File: config.mk
export PLATFORM = asap7
export DESIGN_NAME = cic_conv_sequencer
export DESIGN_NICKNAME = d
export VERILOG_FILES = /design/src/rtl/cic_conv_sequencer.sv
export SDC_FILE = /design/constraint.sdc
export NUM_CORES = 1
export LEC_CHECK = 0
export BUFFER_PORTS_ARGS = -buffer_cell BUFx2_ASAP7_75t_R
export CAP_MARGIN = 30
export CORE_ASPECT_RATIO = 0.6
export CORE_MARGIN = 1
export CORE_UTILIZATION = 55
export CORNER = BC
export DETAILED_ROUTE_END_ITERATION = 12
export PLACE_DENSITY = 0.83
export SETUP_SLACK_MARGIN = 5.0
export SYNTH_ARGS = -nofsm -noshare
export SYNTH_HDL_FRONTEND = slang
export SYNTH_SLANG_ARGS = --single-unit
File: constraint.sdc
# times in ps, capacitances in fF
create_clock -name CLK -period 490 [get_ports CLK]
set_input_delay 73.5 -clock CLK [delete_from_list [all_inputs] [get_ports CLK]]
set_output_delay 73.5 -clock CLK [all_outputs]
set_load 1 [all_outputs]
File: src/rtl/cic_conv_sequencer.sv
// Conversion sequencer for the differential VCO-ADC CIC pair: reset hold, pipeline-fill discard,
// decimated accumulate, DONE pulse. Optional macro CIC_SEQ_AVG_EN returns the mean instead of the sum.
module cic_conv_sequencer #(
    parameter int BW         = 5,
    parameter int SETTLE_CYC = 8,
    parameter int DEC_RATE   = 4,
    parameter int NSAMP_LOG2 = 3
) (
    input  logic                       CLK,
    input  logic                       RES,
    input  logic                       START,
    input  logic                       ABORT,
    input  logic [BW:0]                CIC_OUT,
    output logic                       CIC_RES,
    output logic                       CIC_EN,
    output logic                       BUSY,
    output logic                       DONE,
    output logic [BW+NSAMP_LOG2:0]     RESULT
);
    localparam int AW = BW + 1 + NSAMP_LOG2;
    localparam int SW = NSAMP_LOG2 + 1;
    localparam logic [7:0]    SETTLE_LAST = 8'(SETTLE_CYC - 1);
    localparam logic [7:0]    DEC_LAST    = 8'(DEC_RATE - 1);
    localparam logic [SW-1:0] SAMP_LAST   = SW'((1 << NSAMP_LOG2) - 1);

    typedef enum logic [2:0] {
        S_IDLE,
        S_CLEAR,
        S_SETTLE,
        S_ACQ,
        S_DONE
    } state_t;

    state_t               state_q, state_d;
    logic [7:0]           cnt_q, cnt_d;
    logic [7:0]           dec_q, dec_d;
    logic [SW-1:0]        samp_q, samp_d;
    logic signed [AW-1:0] acc_q, acc_d;
    logic [AW-1:0]        result_q, result_d;
    logic                 cic_res_q, cic_res_d;
    logic                 cic_en_q, cic_en_d;
    logic                 busy_q, busy_d;
    logic                 done_q, done_d;

    logic signed [AW-1:0] sample_ext;
    logic signed [AW-1:0] acc_sum;
    logic signed [AW-1:0] result_val;

    always_comb begin
        sample_ext = AW'($signed(CIC_OUT));
        acc_sum    = acc_q + sample_ext;
`ifdef CIC_SEQ_AVG_EN
        result_val = acc_sum >>> NSAMP_LOG2;
`else
        result_val = acc_sum;
`endif
    end

    always_comb begin
        state_d  = state_q;
        cnt_d    = cnt_q;
        dec_d    = dec_q;
        samp_d   = samp_q;
        acc_d    = acc_q;
        result_d = result_q;
        case (state_q)
            S_IDLE: begin
                cnt_d  = '0;
                dec_d  = '0;
                samp_d = '0;
                if (START) begin
                    state_d = S_CLEAR;
                    acc_d   = '0;
                end
            end
            S_CLEAR: begin
                if (ABORT) begin
                    state_d = S_IDLE;
                end else if (cnt_q == 8'd1) begin
                    state_d = S_SETTLE;
                    cnt_d   = '0;
                end else begin
                    cnt_d = cnt_q + 8'd1;
                end
            end
            S_SETTLE: begin
                if (ABORT) begin
                    state_d = S_IDLE;
                end else if (cnt_q == SETTLE_LAST) begin
                    state_d = S_ACQ;
                    cnt_d   = '0;
                end else begin
                    cnt_d = cnt_q + 8'd1;
                end
            end
            S_ACQ: begin
                // ABORT wins even against the final sample, so it is tested first.
                if (ABORT) begin
                    state_d = S_IDLE;
                end else if (dec_q == DEC_LAST) begin
                    dec_d  = '0;
                    acc_d  = acc_sum;
                    samp_d = samp_q + 1'b1;
                    if (samp_q == SAMP_LAST) begin
                        state_d  = S_DONE;
                        result_d = result_val;
                    end
                end else begin
                    dec_d = dec_q + 8'd1;
                end
            end
            S_DONE: begin
                state_d = S_IDLE;
            end
            default: begin
                state_d = S_IDLE;
            end
        endcase

        // Outputs are decoded from the next state so they are registered with it.
        cic_en_d  = (state_d == S_SETTLE) || (state_d == S_ACQ);
        cic_res_d = !cic_en_d;
        busy_d    = (state_d != S_IDLE);
        done_d    = (state_d == S_DONE);
    end

    always_ff @(posedge CLK) begin
        if (!RES) begin
            state_q   <= S_IDLE;
            cnt_q     <= '0;
            dec_q     <= '0;
            samp_q    <= '0;
            acc_q     <= '0;
            result_q  <= '0;
            cic_res_q <= 1'b1;
            cic_en_q  <= 1'b0;
            busy_q    <= 1'b0;
            done_q    <= 1'b0;
        end else begin
            state_q   <= state_d;
            cnt_q     <= cnt_d;
            dec_q     <= dec_d;
            samp_q    <= samp_d;
            acc_q     <= acc_d;
            result_q  <= result_d;
            cic_res_q <= cic_res_d;
            cic_en_q  <= cic_en_d;
            busy_q    <= busy_d;
            done_q    <= done_d;
        end
    end

    assign CIC_RES = cic_res_q;
    assign CIC_EN  = cic_en_q;
    assign BUSY    = busy_q;
    assign DONE    = done_q;
    assign RESULT  = result_q;

endmodule

* Word level (Yosys, flattened, before mapping)
Cells that the tools add are included.
Storage, ports and cells: word-level logic and storage cells 65, ROM bits 0, input bits 10, output and inout port bits 13, flip-flop bits (word level) 45, memories 0, bits in writable memories 0, bits in latches 0
Cells by class: divide/modulo/power cells 0, $lt $le $gt $ge 0, reductions and logical operators 11, bitwise logic cells 1, shifts and indexed selects 0, muxes and demuxes 24, add/sub/neg operators 4, multiply operators 0, equal/unequal tests 15
Operators by type and width (number):
- 8-bit 2-to-1 mux | 6
- 9-bit 2-to-1 mux | 3
- 3-bit 2-to-1 mux | 8
- 8-bit one-hot mux with 3 select lines | 1
- 9-bit one-hot mux with 2 select lines | 1
- 8-bit by 1-bit adder with 8-bit output, second input constant | 2
- 8-bit one-hot mux with 2 select lines | 1
- 3-bit by 2-bit equality test with 1-bit output, second input constant | 4
- 3-bit one-hot mux with 4 select lines | 1
- 2-bit inequality test, second input constant | 5
- 9-bit by 6-bit adder with 9-bit output | 1
- 8-bit by 1-bit equality test with 1-bit output, second input constant | 1
- 8-bit by 2-bit equality test with 1-bit output, second input constant | 1
- 8-bit by 3-bit equality test with 1-bit output, second input constant | 1
- 4-bit 2-to-1 mux | 2
- 4-bit one-hot mux with 2 select lines | 1
- 4-bit AND reduction | 2
- 3-bit AND reduction | 2
- 3-bit nonzero test | 2
- 4-bit by 1-bit adder with 4-bit output, second input constant | 1
- 4-bit by 3-bit equality test with 1-bit output, second input constant | 1
- 3-bit by 1-bit equality test with 1-bit output, second input constant | 1
- 3-bit equality test, second input constant | 1
- 3-bit zero test | 1
- other kinds (5) | 5

* Depth between registers and ports, before layout
Gate-level depths: netlist of run 1.
word-level depth 8, depth in mapped cells 9, gate-level depth less buffers 9

* Worst setup path before layout of run 1
OpenSTA, ideal clock, no wires.
path type input-to-reg, from input port CIC_OUT[0], to register acc_q[8], setup time 9.4 ps, stages on the path 8, data arrival time 236.4 ps, path buffers 0, required time 480.6 ps, setup slack 244.1 ps, cells stage by stage AND2x2 > FAx1 > INVx1 > MAJx2 > AO221x1 > AND2x2 > OA211x2 > AO221x1
Between the ends: word-level cells in the longest chain between the ends 4
Ends and longest elaborated chain:
- start, declared | line 13 | input logic [BW:0] CIC_OUT,
- 9-bit by 6-bit adder with 9-bit output | line 51 | acc_sum = acc_q + sample_ext;
- 9-bit 2-to-1 mux | line 100 | end else if (dec_q == DEC_LAST) begin
- 9-bit 2-to-1 mux | line 98 | if (ABORT) begin
- 9-bit one-hot mux with 2 select lines | line 66 | case (state_q)
- end signal, assigned | line 133 | acc_q <= '0;
- end signal, assigned | line 144 | acc_q <= acc_d;
- end, declared | line 38 | logic signed [AW-1:0] acc_q, acc_d;
Every way passes these cells. The select of a mux whose other input is x is not followed. A chain may end at the register's enable or synchronous reset.

* Final worst setup path of run 1
from register state_q[0], to register result_q[6] (netlist: RESULT[6])
Between the ends: word-level cells in the longest chain between the ends 2
Ends and longest elaborated chain:
- start, declared | line 34 | state_t state_q, state_d;
- start signal, assigned | line 140 | state_q <= state_d;
- 3-bit by 2-bit equality test with 1-bit output | line 66
- 4-bit AND reduction (no line)
- end signal, assigned | line 145 | result_q <= result_d;
- end, declared | line 39 | logic [AW-1:0] result_q, result_d;
Every way passes these cells.

==> results.cfg, run 1 <==
[routing]
wl_per_cell_um = 1.84
wl_m3_um = 278
drtPass1Iterations = 4
ant_nets = 0
top_layer = M5
wl_um = 677
drt_iter0_drc = 62
dr_wl_m4_um = 68
viasPerCell = 7.46
drc = 0
via_count = 2746
wl_m2_um = 311

[cells_and_area]
final_nets = 332
area_delta_synth_final_pct = 8.30
nFillCells = 319
multi_input_comb_area_sq_um = 22.2
diodes = 0
register_area_sq_um = 12.5
drive_gt1_share_pct = 35.4

[logic_synthesis]
synth.cell_area_sq_um = 37.6
syn_inst = 303
yosysSeqAreaShare_pct = 33.4
avgSynthCellArea_sq_um = 0.124
syn-num-nets = 314
ys_ff_latch = 43
synth_cell_types = 38
ys.warnings.count = 1

[setup_path]
cp.required_ps = 533
cp-end-kind = flip-flop
crit_path_start_kind = flip-flop
crit_path_top_delay_cell = DFFHQNx1
path_max_fanout = 12
criticalPathCategory = reg -> reg
crit_chain = INVx2 -> AND3x1 -> AND2x2 -> NAND2x1 -> OR3x1 -> OA211x2
slowest_delay_ps = 62
critPathArrivalTime_ps = 291

[sta]
fin_tns_setup_ps = 0
holdWs_ps = 46.6
finalCriticalPeriod_ps = 248
slew_headroom_pct = 71.7
clock_skew_ps = 3.31
hold_viol = 0
setup_viol = 0
timing.final.crit_share_pct = 50.5
drv_slew = 0
tightest_slew_ps = 90.7
rsz0062_at_grt = no
fmax_mhz = 4040

[clock_network]
clock_sinks = 43
cts_tree = done
postCtsSetupBuffers = 0
clkTransAtPathRegs_ps = 20
cts_root_buf = BUFx4
clockBufferDepth = 2
cts_max_level = 2
holdBufCountCts = 0
cts_resized = 0
numCtsBuffers = 5
clk_latency_ps = 44

[grt]
grt_pass1_wl_mm = 1.11
grt_pass1_vias = 2465
track_usage_pct = 7.98
grt_max_degree = 34
overflow = 0

[power_and_ir_drop]
combPwrFrac_pct = 9.4
pwr-share-clk_pct = 41.6
p_int_uw = 211
leakage_uw = 0.0271
max-vdd-ir-drop_v = 0.00372
p_per_area_mw_per_mm2 = 6690
p_switching_uw = 61.1
p_seq_share_pct = 49.0
p_sw_share_pct = 22.4

[floorplan]
initial_utilization_pct = 56.9
num_rows = 23
dieArea_sq_um = 106
placeableCoreArea_sq_um = 66.1
io_pins = 23
die_x_um = 12.7
fp.dieH_um = 8.40

[placed_design]
place.port_buffers = 22
hpwl_um = 498
gp_congestion = 0.514

[run]
maxCapViolCount = 0

[status]
outcome = finished, final reports clean

[worst_hold_path]
hold_path.class = reg -> reg
==> cell usage after synthesis <==
cell type / instances / share of area (%)
DFFHQNx1: 43 / 33
INVx1: 35 / 4.1
AND3x1: 29 / 6.8
AND2x2: 23 / 5.4
NAND2x1: 20 / 4.7
OA21x2: 17 / 4.6
OR3x1: 15 / 3.5
AO21x1: 14 / 3.3
OA211x2: 10 / 3.1
OR2x2: 9 / 2.1
OAI21x1: 8 / 2.5
XNOR2x2: 8 / 3.4
AND4x1: 7 / 1.9
NOR2x1: 7 / 1.6
AO32x1: 6 / 1.9
BUFx2: 6 / 1.2
AO221x1: 5 / 1.9
MAJx2: 5 / 1.7
AND5x1: 3 / 0.93
AOI21x1: 3 / 0.93
BUFx6f: 3 / 1.2
NAND3x1: 3 / 1.3
NOR3x1: 3 / 1.3
OR5x1: 3 / 0.93
XOR2x2: 3 / 1.3
AOI211x1: 2 / 0.93
INVx2: 2 / 0.31
AND3x2: 1 / 0.27
AO211x2: 1 / 0.62
AO21x2: 1 / 0.27
AO222x2: 1 / 0.47
AO22x1: 1 / 0.35
AO33x2: 1 / 0.39
BUFx3: 1 / 0.23
BUFx4f: 1 / 0.31
FAx1: 1 / 0.54
INVx3: 1 / 0.19
OA22x2: 1 / 0.39
==> area by class of cell <==
| class | instances | area share (%) |
|---|---|---|
| repair buffers | 22 | 3.94 |
| flip-flops and latches | 43 | 30.8 |
| clock buffers | 8 | 3.08 |
| inverters | 38 | 4.23 |
| well taps | 46 | 3.30 |
| multi-input cells | 211 | 54.6 |
==> state kept, by name, summed over array words and instances (netlist names) <==
| signal | count |
|---|---|
| cnt_q | 8 |
| state_q | 1 |
| BUSY | 1 |
| dec_q | 8 |
| samp_q | 4 |
| DONE | 1 |
| CIC_EN | 1 |
| CIC_RES | 1 |
| acc_q | 9 |
| RESULT | 9 |
==> through the flow <==
step                      cells  instance area, sq um  worst slack [ps]  util, %  power, uW
after floorplan             303                  37.6               244        -        161
after global placement      360                  39.4               219     59.7        164
after detailed placement    360                  39.4               215     59.7        164
after CTS                   368                  40.7               246     61.6        273
after global routing        368                  40.7               235     61.6        277
final                       368                  40.7               242     61.6        272
==> power by group through the flow <==
stage / Combinational [uW] / Sequential (uW) / Clock (uW)
3_5_place_dp: 25.4 / 139 / 0
5_1_grt: 26.7 / 133 / 117
4_1_cts: 25.5 / 134 / 114
3_3_place_gp: 25.2 / 139 / 0
6_report: 25.6 / 133 / 113
2_1_floorplan: 22.9 / 138 / 0
==> cells by family after synthesis <==
logic type,count (synthesis),share of synthesized area [%]
xor+xnor,11,4.70
fa+ha+maj,6,2.29
compound gates,71,21.6
buf+inv,49,7.45
simple gates,123,30.6
flops,43,33.4
==> final timing paths <==
| path | start | to | slack (ps) | cells past startpoint |
|---|---|---|---|---|
| worst min register to register | RESULT[8] | RESULT[8] | 47 | 2 |
| worst min-delay path | RESULT[8] | RESULT[8] | 47 | 2 |
| worst max-delay path | state_q[0] | RESULT[6] | 242 | 6 |
| worst max register to register | state_q[0] | RESULT[6] | 242 | 6 |
==> layout by cell type, fill, tap and decap left out, types with 10 or more instances in the layout <==
cell type,netlist,final
DFFHQNx1,43,43
INVx1,35,35
AND3x1,29,29
AND2x2,23,23
BUFx2,6,23
NAND2x1,20,20
OA21x2,17,17
OR3x1,15,15
AO21x1,14,14
OA211x2,10,10
==> per-layer routing <==
metal | global-route usage (%) | vias up
M7 | 0 | -
M6 | 0 | 0
M5 | 2.00 | 0
M4 | 2.36 | 17
M3 | 13.6 | 165
M2 | 21.0 | 1469
M1 | - | 1095
==> critical path, delay by kind of cell, from the launching register on <==
| family | cells | cell delay (ps) |
|---|---|---|
| AO/OA/AOI/OAI | 1 | 25 |
| buffers and inverters | 1 | 22 |
| flip-flops | 1 | 62 |
| AND/OR/NAND/NOR | 4 | 131 |
No activity file was read; power rests on OpenSTA's default activity.
==> inputs of run 2 (changes only) <==
CORE_UTILIZATION = 54   (was 55)
PLACE_DENSITY = 0.85   (was 0.83)
clock period = 220 ps   (was 490 ps; I/O delays follow)
==> results.cfg, run 2 (synthesized netlist as in run 1, its figures left out) <==
[grt]
grt.busiest_layer = M2
m4_usage_pct = 2.54
m3_usage_pct = 15.8
grt_pass1_vias = 2660
m2_usage_pct = 21.0
overflow = 0
track_usage_pct = 8.39
grt_pass1_wl_mm = 1.18
grt_max_degree = 19

[routing]
drt_iter0_drc = 41
drtPass1Iterations = 3
via_count = 2909
drc = 0
viasPerCell = 7.35
wl_per_cell_um = 1.84
ant_nets = 0
wl_um = 730

[setup_path]
crit_buf_inv = 2
crit_chain = INVx1 -> AND2x2 -> FAx1 -> INVx1 -> MAJx2 -> AO221x2 -> NAND3x1 -> OA211x2 -> AO221x1
critPathMostFrequentCell = INVx1
criticalPathCategory = reg -> reg
critPathArrivalTime_ps = 253
path_max_fanout = 4
slowest_delay_ps = 41
cp_top_family = compound AO/OA/AOI/OAI gates
cp-end-kind = flip-flop
crit_path_top_delay_cell = DFFHQNx1
cp.required_ps = 256
crit_path_start_kind = flip-flop

[cells_and_area]
area_delta_synth_final_pct = 15.3
final_cell_mix = 43 x DFFHQNx1, 35 x INVx1, 28 x AND3x1, 28 x BUFx3
diodes = 0
fin_cells = 396
final_nets = 360
nFillCells = 334
final_area_sq_um = 43.3
drive_gt1_share_pct = 41.4
fin_util_pct = 65.3
layout_commonest_cell = DFFHQNx1

[sta]
fmax_mhz = 4600
tightest_slew_ps = 50.2
finalCriticalPeriod_ps = 217
setup_viol = 0
rsz0062_at_grt = yes
drv_slew = 0
slew_headroom_pct = 84.3
clock_skew_ps = 3.17
holdWs_ps = 19.3
hold_viol = 0
timing.final.crit_share_pct = 98.8

[clock_network]
cts_root_buf = BUFx4
cts_max_level = 2
holdBufCountCts = 0
clk_latency_ps = 43
numCtsBuffers = 5
clock_sinks = 43
clkTransAtPathRegs_ps = 20
clockBufferDepth = 2
cts_tree = done

[placed_design]
place_area_sq_um = 41.8
placed_cells = 386
hpwl_um = 554
gp_congestion = 0.562
place.port_buffers = 22

[worst_hold_path]
hold_path.class = in -> reg

[floorplan]
io_pins = 23
fp.dieH_um = 8.46
num_rows = 23
dieArea_sq_um = 108
die_x_um = 12.8
placeableCoreArea_sq_um = 66.4
initial_utilization_pct = 56.6

[status]
outcome = finished, final reports clean

[run]
maxCapViolCount = 0

[power_and_ir_drop]
max-vdd-ir-drop_v = 0.00857
p_per_area_mw_per_mm2 = 13800
leakage_uw = 0.0307
[run 2: cell types whose count changed in the layout (fill, tap and decap cells not counted), sizes merged]
cell	previous run	this run
BUF	30	58
[run 2: power by group]
part	total [uW]	switching (uW)	internal [uW]	leakage, uW
logic	64.5	35.3	29.1	0.0226
clock network	239	103	137	0.00101
registers	296	1.56	294	0.00705
[run 2: repair_timing]
item,in CTS,in global routing
pin swaps,1,3
endpoints found under the setup margin,3,5
resized for setup,0,2
setup buffers,1,1
endpoints found under the hold margin,0,0
[run 2: path summary, 6_finish.rpt]
| path | from | end | slack (ps) | cells past startpoint |
|---|---|---|---|---|
| setup / recovery | acc_q[0] | acc_q[8] | 3 | 9 |
| hold / removal | RES | cnt_q[3] | 19 | 2 |
| setup reg to reg | acc_q[0] | acc_q[8] | 3 | 9 |
| hold reg to reg | RESULT[7] | RESULT[7] | 47 | 2 |
[run 2: final cells by class]
| type | count | area, sq um | share of cell area (%) |
|---|---|---|---|
| clock buffer | 8 | 1.18 | 2.73 |
| inverter | 38 | 1.72 | 3.97 |
| multi-input combinational | 211 | 22.5 | 51.9 |
| sequential | 43 | 12.5 | 28.9 |
| tap | 46 | 1.34 | 3.10 |
| timing repair buffer | 50 | 4.05 | 9.35 |
[run 2: worst register-to-register path, stage delays in order (launching register included)]
cell and delay, ps:
DFFHQNx1 41, INVx1 11, AND2x2 18, FAx1 19, INVx1 11, MAJx2 23
AO221x2 32, NAND3x1 18, OA211x2 23, AO221x1 14
[run 2: metal layers]
layer	up-vias	part of all wire, %	wire, um
M1	1151	-	-
M2	1568	43	311
M3	175	46	333
M4	15	10	75
M5	0	1.4	10
M6	0	0	0
M7	-	0	0
[run 2: stage by stage]
stage	TNS [ps]	power [uW]	setup slack (ps)
2_1_floorplan	-4.08	358	-2.89
3_3_place_gp	-3.41	371	-2.56
3_5_place_dp	-8.57	372	-4.30
4_1_cts	0	600	5.16
5_1_grt	-5.21	612	-2.56
6_report	0	600	2.59
==> inputs of run 3 (changes only) <==
CELL_PAD_IN_SITES_DETAIL_PLACEMENT = 1   (was default)
CELL_PAD_IN_SITES_GLOBAL_PLACEMENT = 1   (was default)
CORE_UTILIZATION = 43   (was 54)
GPL_TIMING_DRIVEN = 0   (was default)
==> results.cfg, run 3 (synthesized netlist as in run 1, its figures left out) <==
[status]
outcome = complete, but fails checks
violations = setup timing

[floorplan]
placeableCoreArea_sq_um = 84.2
die_x_um = 14.1
io_pins = 23
dieArea_sq_um = 130
initial_utilization_pct = 44.6
num_rows = 26
fp.dieH_um = 9.24

[sta]
setup_viol = 1
slew_headroom_pct = 79.9
hold_viol = 0
tightest_slew_ps = 64.4
rsz0062_at_grt = yes
setup_ws_ps = -2.04
drv_slew = 0
clock_skew_ps = 2.56
fmax_mhz = 4500
finalCriticalPeriod_ps = 222
timing.final.crit_share_pct = 101

[routing]
viasPerCell = 7.26
via_count = 2855
ant_nets = 0
drtPass1Iterations = 3
wl_um = 794
drc = 0
wl_per_cell_um = 2.02
drt_iter0_drc = 128

[grt]
grt_pass1_vias = 2675
grt_max_degree = 13
overflow = 0
track_usage_pct = 7.56
grt_pass1_wl_mm = 1.26

[setup_path]
criticalPathCategory = reg -> reg
path_max_fanout = 4
critPathLaunch = acc_q[0]
crit_path_start_kind = flip-flop
timing.rr.start = acc_q[0]
cp-end-kind = flip-flop
critPathArrivalTime_ps = 258
cp.required_ps = 256
rrSetupSlack_ps = -2

[clock_network]
clkTransAtPathRegs_ps = 19
clk_latency_ps = 43
clock_sinks = 43
cts_root_buf = BUFx4
numCtsBuffers = 5
clockBufferDepth = 2
cts_tree = done
cts_max_level = 2

[cells_and_area]
final_area_sq_um = 42.5
final_nets = 351
drive_gt1_share_pct = 40.5
area_delta_synth_final_pct = 13.0
diodes = 0
layout_commonest_cell = DFFHQNx1
final_cell_mix = 41 x DFFHQNx1, 35 x INVx1, 28 x AND3x1

[power_and_ir_drop]
p_per_area_mw_per_mm2 = 13100
leakage_uw = 0.0295
power_uw = 558
max-vdd-ir-drop_v = 0.00326

[placed_design]
gp_congestion = 0.582
place_area_sq_um = 40.6
hpwl_um = 604
place.port_buffers = 20

[worst_hold_path]
hold_path.class = in -> reg
min_from = RES

[run]
maxCapViolCount = 0
[run 3: cell types whose count changed in the layout (fill, tap and decap cells not counted)]
cell	before	now
OR3x2	0	1
BUFx6f	0	3
BUFx12	0	1
DFFHQNx2	0	2
BUFx24	1	0
BUFx4f	2	1
DFFHQNx1	43	41
AND5x1	2	3
BUFx3	28	12
AND5x2	1	0
OR3x1	15	14
BUFx2	22	27
[run 3: critical path: stages, from the launching register on]
cell,delay (ps)
DFFHQNx1,42
INVx1,10
AND2x2,17
FAx1,20
INVx1,12
MAJx2,23
AO221x2,31
NAND3x1,22
OA211x2,21
AO221x1,14
[run 3: power by group]
part           switching (uW)  internal (uW)  total [uW]  leakage (uW)
combinational            36.4           29.0        65.5        0.0217
sequential               1.01            295         296       0.00714
clock                    99.9           96.8         197      0.000696
total                     137            421         558        0.0295
[run 3: worst paths after layout]
check	end	cells past startpoint
max	acc_q[8]	9
min	DONE	2
max reg2reg	acc_q[8]	9
min reg2reg	RESULT[7]	2
[run 3: repair_timing]
action                     CTS  global route
setup buffers                4             6
hold buffers                 0             0
gates cloned                 0             0
setup endpoints to repair   10            15
gates resized for setup      1             4
pin swaps                    5            10
[run 3: cell type report]
class	count	area, sq um
timing repair buffer	30	2.33
tap	52	1.52
sequential	43	12.6
inverter	38	1.72
buffer	11	1.09
fill	595	41.7
multi-input combinational	211	22.3
clock buffer	8	0.889
[run 3: per-stage QoR]
stage	utilization [%]	setup TNS [ps]	cells	hold WS (ps)	setup slack, ps
after floorplan	-	-4.08	303	34.0	-2.89
after global placement	48.3	-25.8	375	45.8	-11.5
after detailed placement	48.3	-50.2	375	45.0	-17.5
after CTS	49.8	0	387	8.23	2.77
after global routing	50.5	-13.4	393	7.51	-5.70
final	50.5	-2.04	393	9.34	-2.04
[run 3: metal layers]
metal	vias up	part of all wire [%]	wire [um]	GRT usage, %
M1	1133	-	-	-
M2	1584	49	391	20.8
M3	120	41	329	12.1
M4	18	7.2	57	2.37
M5	0	2.0	16	1.97
M6	0	0	0	0
M7	-	0	0	0
